<file path="config.mk">
export PLATFORM = asap7
export DESIGN_NAME = relu_maxpool2x2
export DESIGN_NICKNAME = d
export VERILOG_FILES = /design/src/rtl/relu_maxpool2x2.sv
export SDC_FILE = /design/constraint.sdc
export NUM_CORES = 1
export LEC_CHECK = 0
export BUFFER_PORTS_ARGS = -buffer_cell BUFx2_ASAP7_75t_R
export CAP_MARGIN = 30
export CORE_ASPECT_RATIO = 0.8
export CORE_UTILIZATION = 30
export CORNER = TC
export CTS_CLUSTER_DIAMETER = 25
export DETAILED_ROUTE_END_ITERATION = 8
export HOLD_SLACK_MARGIN = 10.0
export PLACE_DENSITY = 0.54
export SLEW_MARGIN = 10
export SYNTH_ARGS = -nofsm -noshare
export SYNTH_HDL_FRONTEND = slang
export SYNTH_SLANG_ARGS = --single-unit
</file>
<file path="constraint.sdc">
# times in ps, capacitances in fF
create_clock -name clk -period 560 [get_ports clk]
set_input_delay 56 -clock clk [delete_from_list [all_inputs] [get_ports clk]]
set_output_delay 56 -clock clk [all_outputs]
set_load 2 [all_outputs]
</file>
<file path="src/rtl/relu_maxpool2x2.sv">
// Streaming ReLU + 2x2/stride-2 max-pool with a half-row line buffer.
// Optional ReLU clamp enabled by defining RELU_EN.
module relu_maxpool2x2 #(
  parameter int IMG_W  = 28,
  parameter int IMG_H  = 28,
  parameter int DATA_W = 16
) (
  input  logic              clk,
  input  logic              rst,
  input  logic              in_valid,
  output logic              in_ready,
  input  logic              in_sof,
  input  logic [DATA_W-1:0] in_data,
  output logic              out_valid,
  input  logic              out_ready,
  output logic [DATA_W-1:0] out_data,
  output logic              out_last,
  output logic              frame_err
);

  localparam int CW = $clog2(IMG_W);
  localparam int RW = $clog2(IMG_H);

  logic [CW-1:0] col, ecol;
  logic [RW-1:0] row, erow;
  logic          acc, at_org, col_end, row_end, done;

  logic signed [DATA_W-1:0] v, h_reg, p, m, lb;
  logic signed [DATA_W-1:0] lbuf [IMG_W/2];

  assign in_ready = !out_valid || out_ready;
  assign acc      = in_valid && in_ready;
  assign at_org   = (row == '0) && (col == '0);

  // SOF forces the beat to the frame origin
  assign ecol    = in_sof ? '0 : col;
  assign erow    = in_sof ? '0 : row;
  assign col_end = ecol == CW'(IMG_W - 1);
  assign row_end = erow == RW'(IMG_H - 1);

`ifdef RELU_EN
  assign v = in_data[DATA_W-1] ? '0 : $signed(in_data);
`else
  assign v = $signed(in_data);
`endif

  assign lb   = lbuf[ecol[CW-1:1]];
  assign p    = (v > h_reg) ? v : h_reg;
  assign m    = (lb > p) ? lb : p;
  assign done = acc && ecol[0] && erow[0];

  always_ff @(posedge clk or posedge rst) begin
    if (rst) begin
      col       <= '0;
      row       <= '0;
      h_reg     <= '0;
      out_valid <= 1'b0;
      out_data  <= '0;
      out_last  <= 1'b0;
      frame_err <= 1'b0;
    end else begin
      if (acc) begin
        if (col_end) begin
          col <= '0;
          row <= row_end ? '0 : erow + RW'(1);
        end else begin
          col <= ecol + CW'(1);
          row <= erow;
        end
        if (!ecol[0]) h_reg <= v;
        if (in_sof && !at_org) frame_err <= 1'b1;
      end
      if (done) begin
        out_valid <= 1'b1;
        out_data  <= m;
        out_last  <= row_end && col_end;
      end else if (out_ready) begin
        out_valid <= 1'b0;
        out_last  <= 1'b0;
      end
    end
  end

  // line buffer needs no reset: every entry is written on an even row first
  always_ff @(posedge clk) begin
    if (acc && ecol[0] && !erow[0]) lbuf[ecol[CW-1:1]] <= p;
  end

endmodule

</file>
==> impl_metrics.json, run 1 <==
{
  "ir_drop_uv": 3680,
  "drtPass1Iterations": 4,
  "skew_ps": 11.8,
  "ys_types": 37,
  "drive_above_1_share_pct": 26.7,
  "async_flop_share_pct": 16.7,
  "grt_use_total_pct": 7.25,
  "grt_pass1_vias": 12600,
  "p_sw_w": 0.000727,
  "hp-start": "in_data[1]",
  "tightest_slew_ps": 173,
  "drt-total-wl_mm": 4.83,
  "initial_core_util_pct": 30.4,
  "syn-cell-area_sq_um": 203,
  "crit_required_ps": 637,
  "core_sq_um": 667,
  "die_w_um": 31.1,
  "synth_flop_cell": "DFFHQNx1",
  "insertion_delay_ps": 89,
  "final_nets": 1732,
  "die_area_sq_um": 785,
  "crit_path_end_kind": "flip-flop",
  "cap_viol_max_count": 0,
  "leakage_nw": 200,
  "placementRows": 85,
  "place_inst": 1862,
  "largest_register_ff_count": 224,
  "rr_worst_depth": 14,
  "gp_congestion": 0.557,
  "grt_max_degree": 46,
  "wl_m4_um": 342,
  "worstReg2RegStart": "col[1]",
  "worstHoldEndpoint": "h_reg[1]",
  "pwr-share-comb_pct": 40.2,
  "drt_iter0_drc": 316,
  "r2r_slack_ps": -3,
  "total_power_w": 0.00218,
  "power.density_nw_per_um2": 9540,
  "multi_input_area_sq_um": 106,
  "ys_ff_latch": 269,
  "pwr-share-seq_pct": 38.1,
  "postRouteAntennaNets": 0,
  "vias_per_cell": 7.46,
  "cts-root-buf": "BUFx8",
  "swShare_pct": 33.3,
  "hpwl_mm": 3.29,
  "intPower_w": 0.00146,
  "crit_arrival_ps": 641,
  "io_pins": 41,
  "n_antenna_cell": 0,
  "pwr-share-clk_pct": 21.7,
  "path_class": "reg -> reg",
  "clock_sinks": 269,
  "slew-limit-headroom_pct": 45.8,
  "fmax_ghz": 1.78,
  "setup_violations": 12,
  "violations": "setup timing",
  "stdcell_count": 1934,
  "syn2layout_area_growth_pct": 12.7,
  "portBuffers": 40,
  "utilization_pct": 34.3,
  "highest-signal-layer": "M5",
  "hold_viol_final": 0,
  "avgSynthCellArea_sq_um": 0.130,
  "slew_violations": 0,
  "overflow": 0,
  "route.detailed.drc": 0,
  "num_vias": 14400,
  "fin_ws_ps": -3.21,
  "seq_area_frac_synth_pct": 40.6,
  "clk_pin_slew_worst_paths_ps": 18,
  "htreeDepth": 1,
  "cts_buffers": 16,
  "cp_max_fo": 33,
  "start_kind": "flip-flop",
  "wl_per_cell_um": 2.50,
  "cts_buffer_depth": 3,
  "yosys_warnings": 1,
  "wl_m3_mm": 2.12,
  "synthCells": 1566,
  "final.fill_count": 3076,
  "hold-path-cell-count": 3,
  "status": "finished, violations left",
  "timing.rr.end": "out_data[14]",
  "period_needed_ps": 563,
  "die_height_um": 25.3,
  "hold_class": "in -> reg",
  "grt_setup_unrepaired": "yes",
  "cts_tree": "built",
  "period_share_pct": 101,
  "regArea_sq_um": 82.4,
  "grt_pass1_wl_mm": 7.23,
  "wl_m2_mm": 2.31
}
## repair_timing
item / in CTS / in global routing
pin swaps: 13 / 12
endpoints found under the hold margin: 13 / 6
resized for setup: 8 / 4
endpoints found under the setup margin: 12 / 15
hold buffers: 11 / 6
cloned: 5 / 0
setup buffers: 21 / 1
## per-layer routing
metal | up-vias | track usage [%]
M7 | - | 0
M6 | 0 | 0
M5 | 0 | 0.744
M4 | 62 | 1.54
M3 | 586 | 13.2
M2 | 8205 | 19.9
M1 | 5569 | -
## cells by family (layout without fill, tap and decap cells)
kind of cell,after synthesis,in the layout,synth area share (%)
AOI/OAI and AO/OA,558,559,29.2
other,1,45,0.0215
buffers and inverters,240,350,7.39
xor gates and xnor gates,26,26,2.08
adders and majority gates,4,4,0.259
and+or+nand+nor,468,468,20.4
DFF,269,269,40.6
## area by class of cell
type / count / area share, %
clock buffers: 25 / 3.02
flip-flops and latches: 269 / 36.0
repair buffers: 217 / 8.86
inverters: 105 / 2.01
multi-input cells: 1057 / 46.3
tie cells: 45 / 0.860
well taps: 213 / 2.72
clock inverters: 3 / 0.223
## metrics by stage
stage	instance area [sq um]	setup WS [ps]	hold slack, ps	TNS, ps
detailed placement	217	-3.75	57.4	-32.4
global route	229	-17.0	11.0	-192
global placement	217	0.173	58.0	0
CTS	228	0.823	10.0	0
floorplan	205	-44.8	53.7	-515
finish	229	-3.21	16.1	-22.5
## how the worst max path moves through the flow
stage,from,end,slack (ps),cells after the start
2_1_floorplan,h_reg[10],out_data[1],-45,15
3_3_place_gp,in_data[7],out_data[9],0.2,15
3_5_place_dp,in_data[7],out_data[11],-4,15
4_1_cts,h_reg[6],out_data[11],0.8,16
5_1_grt,h_reg[6],out_data[11],-17,16
6_report,col[1],out_data[14],-3,14
## cell usage after synthesis, drive strengths merged (13+ instances only)
library cell	number	area, sq um
AO32	17	1.98
INV	105	4.59
AO221	19	2.77
NOR2	240	21.0
XOR2	17	2.73
DFFHQN	224	65.3
OR3	27	2.36
BUF	135	10.4
DFFASRHQN	45	17.1
NAND2	130	11.4
AOI21	32	3.73
OAI21	36	4.20
AND2	18	1.57
OR2	13	1.14
OA21	61	6.23
AO21	275	24.1
OA211	80	9.33
## placed cells by master (no fill, tap or decap), drive strengths merged
master | synthesis | routed
AO21 | 275 | 275
BUF | 135 | 242
NOR2 | 240 | 240
DFFHQN | 224 | 224
NAND2 | 130 | 130
INV | 105 | 107
OA211 | 80 | 81
OA21 | 61 | 61
DFFASRHQN | 45 | 45
TIEHI | 1 | 45
OAI21 | 36 | 36
AOI21 | 32 | 32
OR3 | 27 | 27
AO221 | 19 | 19
AND2 | 18 | 18
AO32 | 17 | 17
XOR2 | 17 | 17
OR2 | 13 | 13
AND4 | 12 | 12
AND3 | 11 | 11
OR4 | 11 | 11
AOI211 | 9 | 9
AO211 | 9 | 9
XNOR2 | 9 | 9
AOI221 | 5 | 5
AOI22 | 5 | 5
OR5 | 4 | 4
MAJ | 4 | 4
AO22 | 3 | 3
OAI22 | 3 | 3
OA31 | 3 | 3
AND5 | 2 | 2
OA22 | 1 | 1
CKINVDC | 0 | 1
## power groups by stage
stage                     logic, W  registers, W  clock network [W]
after CTS                 0.000874      0.000833           0.000480
after global routing      0.000916      0.000836           0.000495
after floorplan           0.000640      0.000843                  0
after detailed placement  0.000827      0.000851                  0
final                     0.000877      0.000831           0.000474
after global placement    0.000824      0.000850                  0
## worst max-delay path: stages (launching register included)
cell and delay, ps:
DFFASRHQNx1 79, BUFx10 43, BUFx6f 39, NAND2x1 18, AO32x1 26, AO21x1 27, AO221x1 41, XOR2x2 34
OR3x1 29, OR5x1 56, BUFx3 24, OAI22x1 27, NOR2x1 30, BUFx3 32, OA211x2 33
Power figures use the tool's default switching activity.
==> run 2: changes to the inputs <==
SETUP_SLACK_MARGIN = 2.0   (was not set)
==> run 2 against run 1 <==
  * The flow still finishes with violations (setup timing)
  * Setup slack improved by 2.3 ps
  * Clock power about the same
  * Cell count is 0.16% higher
  * First-iteration DRC count fell by 16%
  * Maximum frequency rose by 0.41%
  * Non-clock buffer count grew 3
  * Clock skew shrank 0.31 ps
  * Sequential cell count stayed put
  * Clock-buffer cell count stayed put
  * Utilization hardly changed
  * Via count is 0.13% higher
  * Sequential share of layout area fell by 0.050 points
  * Critical endpoint is now out_data[11]
==> impl_metrics.json, run 2 (synthesis results as in run 1) <==
{
  "status": "finished, violations left",
  "violations": "setup timing",
  "io_pins": 41,
  "cap_viol_max_count": 0,
  "drtPass1Iterations": 4,
  "place_inst": 1862,
  "period_needed_ps": 561,
  "vias_per_cell": 7.46,
  "grt_pass1_vias": 12600,
  "crit_path_cell_trace": "XOR2x2, AND4x1, AND4x1, AO32x1, BUFx6f, BUFx4f, BUFx3, AO211x2, OAI21x1, AND2x2, OR5x1, AO21x1, OA211x2, BUFx6f, BUFx6f, OA31x2, AOI22x1",
  "critPathLaunch": "h_reg[14]",
  "hp-start": "in_data[1]",
  "skew_ps": 11.5,
  "pwr-share-seq_pct": 38.0,
  "cts_tree": "built",
  "path_delay_family": "compound AO/OA/AOI/OAI gates",
  "leakage_nw": 201,
  "die_height_um": 25.3,
  "slowest_delay_ps": 66,
  "grt_max_degree": 46,
  "grt_use_total_pct": 7.25,
  "swShare_pct": 33.3,
  "final.fill_count": 3077,
  "syn2layout_area_growth_pct": 12.9,
  "ir_drop_uv": 3690,
  "cts_buffers": 16,
  "pwr-share-clk_pct": 21.7,
  "portBuffers": 40,
  "core_sq_um": 667,
  "path_buf_inv": 5,
  "final_cell_mix": "275 x AO21x1, 239 x NOR2x1, 224 x DFFHQNx1, 130 x NAND2x1, 125 x BUFx3",
  "pwr-share-comb_pct": 40.3,
  "setup_violations": 3,
  "cp_max_fo": 6,
  "clock_sinks": 269,
  "cp_common_cell": "BUFx6f",
  "intPower_w": 0.00146,
  "worstReg2RegStart": "h_reg[14]",
  "n_antenna_cell": 0,
  "initial_core_util_pct": 30.4,
  "slew_violations": 0,
  "grt_pass1_wl_mm": 7.23,
  "hold_class": "in -> reg",
  "start_kind": "flip-flop",
  "grt_setup_unrepaired": "yes",
  "hold_viol_final": 0,
  "total_power_w": 0.00218,
  "clk_pin_slew_worst_paths_ps": 21,
  "gp_congestion": 0.557,
  "postRouteAntennaNets": 0,
  "drt-total-wl_mm": 4.86,
  "cts-root-buf": "BUFx8",
  "die_area_sq_um": 785,
  "hpwl_mm": 3.29,
  "crit_required_ps": 620,
  "htreeDepth": 1,
  "cts_buffer_depth": 3,
  "power.density_nw_per_um2": 9540,
  "route.detailed.drc": 0,
  "fin_ws_ps": -0.891,
  "placementRows": 85,
  "stdcell_count": 1937,
  "final_common_cell": "AO21x1",
  "final_nets": 1735,
  "drive_above_1_share_pct": 26.9,
  "die_w_um": 31.1,
  "num_vias": 14400,
  "slowest_stage": "DFFASRHQNx1",
  "drt_iter0_drc": 266,
  "period_share_pct": 100,
  "overflow": 0,
  "tightest_slew_ps": 174,
  "insertion_delay_ps": 89,
  "p_sw_w": 0.000728,
  "largest_register_ff_count": 224,
  "slew-limit-headroom_pct": 45.7,
  "fmax_ghz": 1.78,
  "path_class": "reg -> reg",
  "crit_arrival_ps": 620,
  "crit_path_end_kind": "flip-flop",
  "wl_per_cell_um": 2.51
}
==> run 2: changes by cell type in the layout (fill, tap and decap cells not counted), sizes merged <==
cell / before / now
BUF: 242 / 245
==> run 2: path summary, 6_finish.rpt <==
path / endpoint / slack [ps] / depth (start not counted)
min: h_reg[1] / 16 / 3
max in group asynchronous: h_reg[4] / 481 / 4
min in group asynchronous: row[3] / 24 / 4
min reg2reg: frame_err / 56 / 1
max: out_data[11] / -0.9 / 17
max reg2reg: out_data[11] / -0.9 / 17
==> run 2: power groups by stage <==
stage | Clock, W | Combinational, W | Sequential, W
3_5_place_dp | 0 | 0.000827 | 0.000851
5_1_grt | 0.000495 | 0.000919 | 0.000836
2_1_floorplan | 0 | 0.000640 | 0.000843
3_3_place_gp | 0 | 0.000824 | 0.000850
6_report | 0.000474 | 0.000880 | 0.000831
4_1_cts | 0.000480 | 0.000875 | 0.000833
==> run 2: what timing repair did <==
action | CTS | global route
gates cloned | 5 | 1
gates resized for setup | 8 | 3
pin swaps | 15 | 12
setup endpoints to repair | 12 | 15
endpoints found under the hold margin | 13 | 6
setup buffers | 23 | 1
hold buffers | 11 | 6
==> run 2: layout make-up <==
class	count	area [sq um]	area share [%]
Inverter	105	4.61	2.01
Multi-Input combinational cell	1057	106	46.2
Timing Repair Buffer	220	20.6	8.99
Tie cell	45	1.97	0.859
Tap cell	213	6.21	2.71
Sequential cell	269	82.4	36.0
Clock buffer	25	6.91	3.02
Clock inverter	3	0.510	0.223
==> run 2: through the flow <==
| stage | utilization [%] | hold WS, ps | setup WS [ps] | TNS (ps) | instance area, sq um |
|---|---|---|---|---|---|
| 2_1_floorplan | - | 53.7 | -44.8 | -515 | 205 |
| 3_3_place_gp | 32.5 | 58.0 | 0.173 | 0 | 217 |
| 3_5_place_dp | 32.5 | 57.4 | -3.75 | -32.4 | 217 |
| 4_1_cts | 34.2 | 10.0 | 1.94 | 0 | 228 |
| 5_1_grt | 34.4 | 11.0 | -16.1 | -177 | 229 |
| 6_report | 34.4 | 16.4 | -0.891 | -1.45 | 229 |
==> run 2: per-layer routing <==
metal / wire length [um] / global-route usage, % / vias up
M1: - / - / 5575
M2: 2310 / 19.9 / 8193
M3: 2130 / 13.2 / 611
M4: 358 / 1.53 / 62
M5: 64 / 0.744 / 0
M6: 0 / 0 / 0
M7: 0 / 0 / -
==> run 2: tightest hold or removal path, stage by stage <==
cell    delay (ps)
BUFx2           17
BUFx3           21
OA21x2          24
==> run 3: changes to the inputs <==
--- a/config.mk
+++ b/config.mk
@@ -12,3 +12,2 @@
 export CORNER = TC
-export CTS_CLUSTER_DIAMETER = 25
 export DETAILED_ROUTE_END_ITERATION = 8
==> constraint.sdc (replaced) <==
# times in ps, capacitances in fF
create_clock -name clk -period 560 [get_ports clk]
set_input_delay 140 -clock clk [delete_from_list [all_inputs] [get_ports clk]]
set_output_delay 140 -clock clk [all_outputs]
set_load 10 [all_outputs]
==> run 3 against run 2 <==
  * The flow still finishes with violations (setup timing)
  * Critical endpoint is now out_data[1]
  * Largest cell class unchanged
  * Register-to-register slack worse by 2 ps
  * Total power decreased by 0.68%
  * Worst hold slack gained 40 ps
==> impl_metrics.json, run 3 (synthesis results as in run 1) <==
{
  "status": "finished, violations left",
  "fmax_ghz": 1.78,
  "clock_sinks": 269,
  "largest_register_ff_count": 224,
  "ir_drop_uv": 2660,
  "leakage_nw": 202,
  "drtPass1Iterations": 4,
  "insertion_delay_ps": 88,
  "final_common_cell": "AO21x1",
  "fin_ws_ps": -2.62,
  "drt-total-wl_mm": 4.83,
  "postRouteAntennaNets": 0,
  "route.detailed.drc": 0,
  "io_pins": 41,
  "portBuffers": 40,
  "slew_violations": 0,
  "slowest_stage": "DFFASRHQNx1",
  "die_w_um": 31.1,
  "crit_arrival_ps": 639,
  "grt_use_total_pct": 7.21,
  "n_antenna_cell": 0,
  "hold_viol_final": 0,
  "tightest_slew_ps": 165,
  "num_vias": 14600,
  "wl_per_cell_um": 2.49,
  "hpwl_mm": 3.38,
  "path_class": "reg -> reg",
  "skew_ps": 8.69,
  "cts_tree": "built",
  "gp_congestion": 0.555,
  "vias_per_cell": 7.51,
  "die_area_sq_um": 785,
  "final_nets": 1742,
  "cts_buffer_depth": 3,
  "htreeDepth": 1,
  "total_power_w": 0.00217,
  "drive_above_1_share_pct": 27.2,
  "grt_pass1_vias": 12700,
  "stdcell_count": 1944,
  "clk_pin_slew_worst_paths_ps": 17,
  "overflow": 0,
  "setup_violations": 4,
  "crit_path_cell_trace": "OR2x2, AND5x2, OA211x2, AOI221x1, BUFx6f, AOI211x1, AOI21x1, XNOR2x2, OR3x1, OR5x1, OA211x2, BUFx6f, OR4x1, OA211x2",
  "final_cell_mix": "274 x AO21x1, 240 x NOR2x1, 224 x DFFHQNx1, 148 x BUFx3, 130 x NAND2x1",
  "die_height_um": 25.3,
  "violations": "setup timing",
  "start_kind": "flip-flop",
  "hold_ws_ps": 56.4,
  "grt_pass1_wl_mm": 7.21,
  "design_area_sq_um": 229,
  "r2r_slack_ps": -3,
  "cts_buffers": 16,
  "initial_core_util_pct": 30.4,
  "cp_common_cell": "OA211x2",
  "cap_viol_max_count": 0,
  "grt_setup_unrepaired": "yes",
  "core_sq_um": 667,
  "crit_required_ps": 637,
  "utilization_pct": 34.3,
  "hold_class": "reg -> reg",
  "syn2layout_area_growth_pct": 12.6,
  "placementRows": 85,
  "cp_max_fo": 8,
  "cts-root-buf": "BUFx8",
  "crit_path_end_kind": "flip-flop",
  "grt_max_degree": 41,
  "cts_hold_buffers": 0,
  "slew-limit-headroom_pct": 48.4,
  "drt_iter0_drc": 294,
  "period_needed_ps": 563,
  "dpl-instance-area_sq_um": 221,
  "slowest_delay_ps": 76,
  "place_inst": 1898,
  "period_share_pct": 100,
  "power.density_nw_per_um2": 9490
}
-- run 3: cell types whose count changed in the layout (fill, tap and decap cells not counted), moves of 3 or more --
cell,change
BUFx3,+23
BUFx2,-16
BUFx6f,+4
BUFx24,-3
-- run 3: stage by stage --
step,setup slack (ps),TNS [ps]
global route,-18.4,-198
global placement,-87.0,-1230
detailed placement,-91.8,-1284
floorplan,-105,-1418
finish,-2.62,-4.96
CTS,-0.401,-0.401
-- run 3: worst paths after layout --
check / startpoint / endpoint / depth (start not counted)
setup / recovery: h_reg[8] / out_data[1] / 14
hold / removal: frame_err / frame_err / 1
setup reg to reg: h_reg[8] / out_data[1] / 14
hold reg to reg: frame_err / frame_err / 1
max in group asynchronous: rst / frame_err / 3
min in group asynchronous: rst / out_data[2] / 2
-- run 3: timing repair --
| action | 4_1_cts | 5_1_grt |
|---|---|---|
| gates resized for setup | 5 | 1 |
| hold endpoints to repair | 0 | 0 |
| endpoints found under the setup margin | 11 | 15 |
| setup buffers | 11 | 5 |
| cloned | 2 | 1 |
| pin swaps | 20 | 10 |
-- run 3: worst max-delay path, delay by kind of cell (launching register included) --
| family | cells | cell delay (ps) |
|---|---|---|
| xor gates and xnor gates | 1 | 40 |
| and+or+nand+nor | 5 | 170 |
| buffers and inverters | 2 | 59 |
| AOI/OAI and AO/OA | 6 | 203 |
| DFF | 1 | 76 |
-- run 3: area by class of cell --
cell class | instances | area, sq um
clock buffers | 24 | 5.74
clock inverters | 4 | 0.350
fillers | 3069 | 438
inverters | 105 | 4.61
multi-input cells | 1056 | 106
flip-flops and latches | 269 | 82.4
well taps | 213 | 6.21
tie cells | 45 | 1.97
repair buffers | 228 | 21.6
-- run 3: power by group --
part | internal, W | switching [W]
combinational | 0.000449 | 0.000469
sequential | 0.000745 | 0.0000864
clock | 0.000214 | 0.000205
total | 0.00141 | 0.000760
-- run 3: metal layers --
metal | vias up | wire [um] | GRT usage, %
M1 | 5584 | - | -
M4 | 62 | 306 | 1.05
M3 | 615 | 2080 | 12.9
M6 | 0 | 0 | 0
M5 | 0 | 75 | 0.902
M2 | 8343 | 2370 | 20.4
M7 | - | 0 | 0
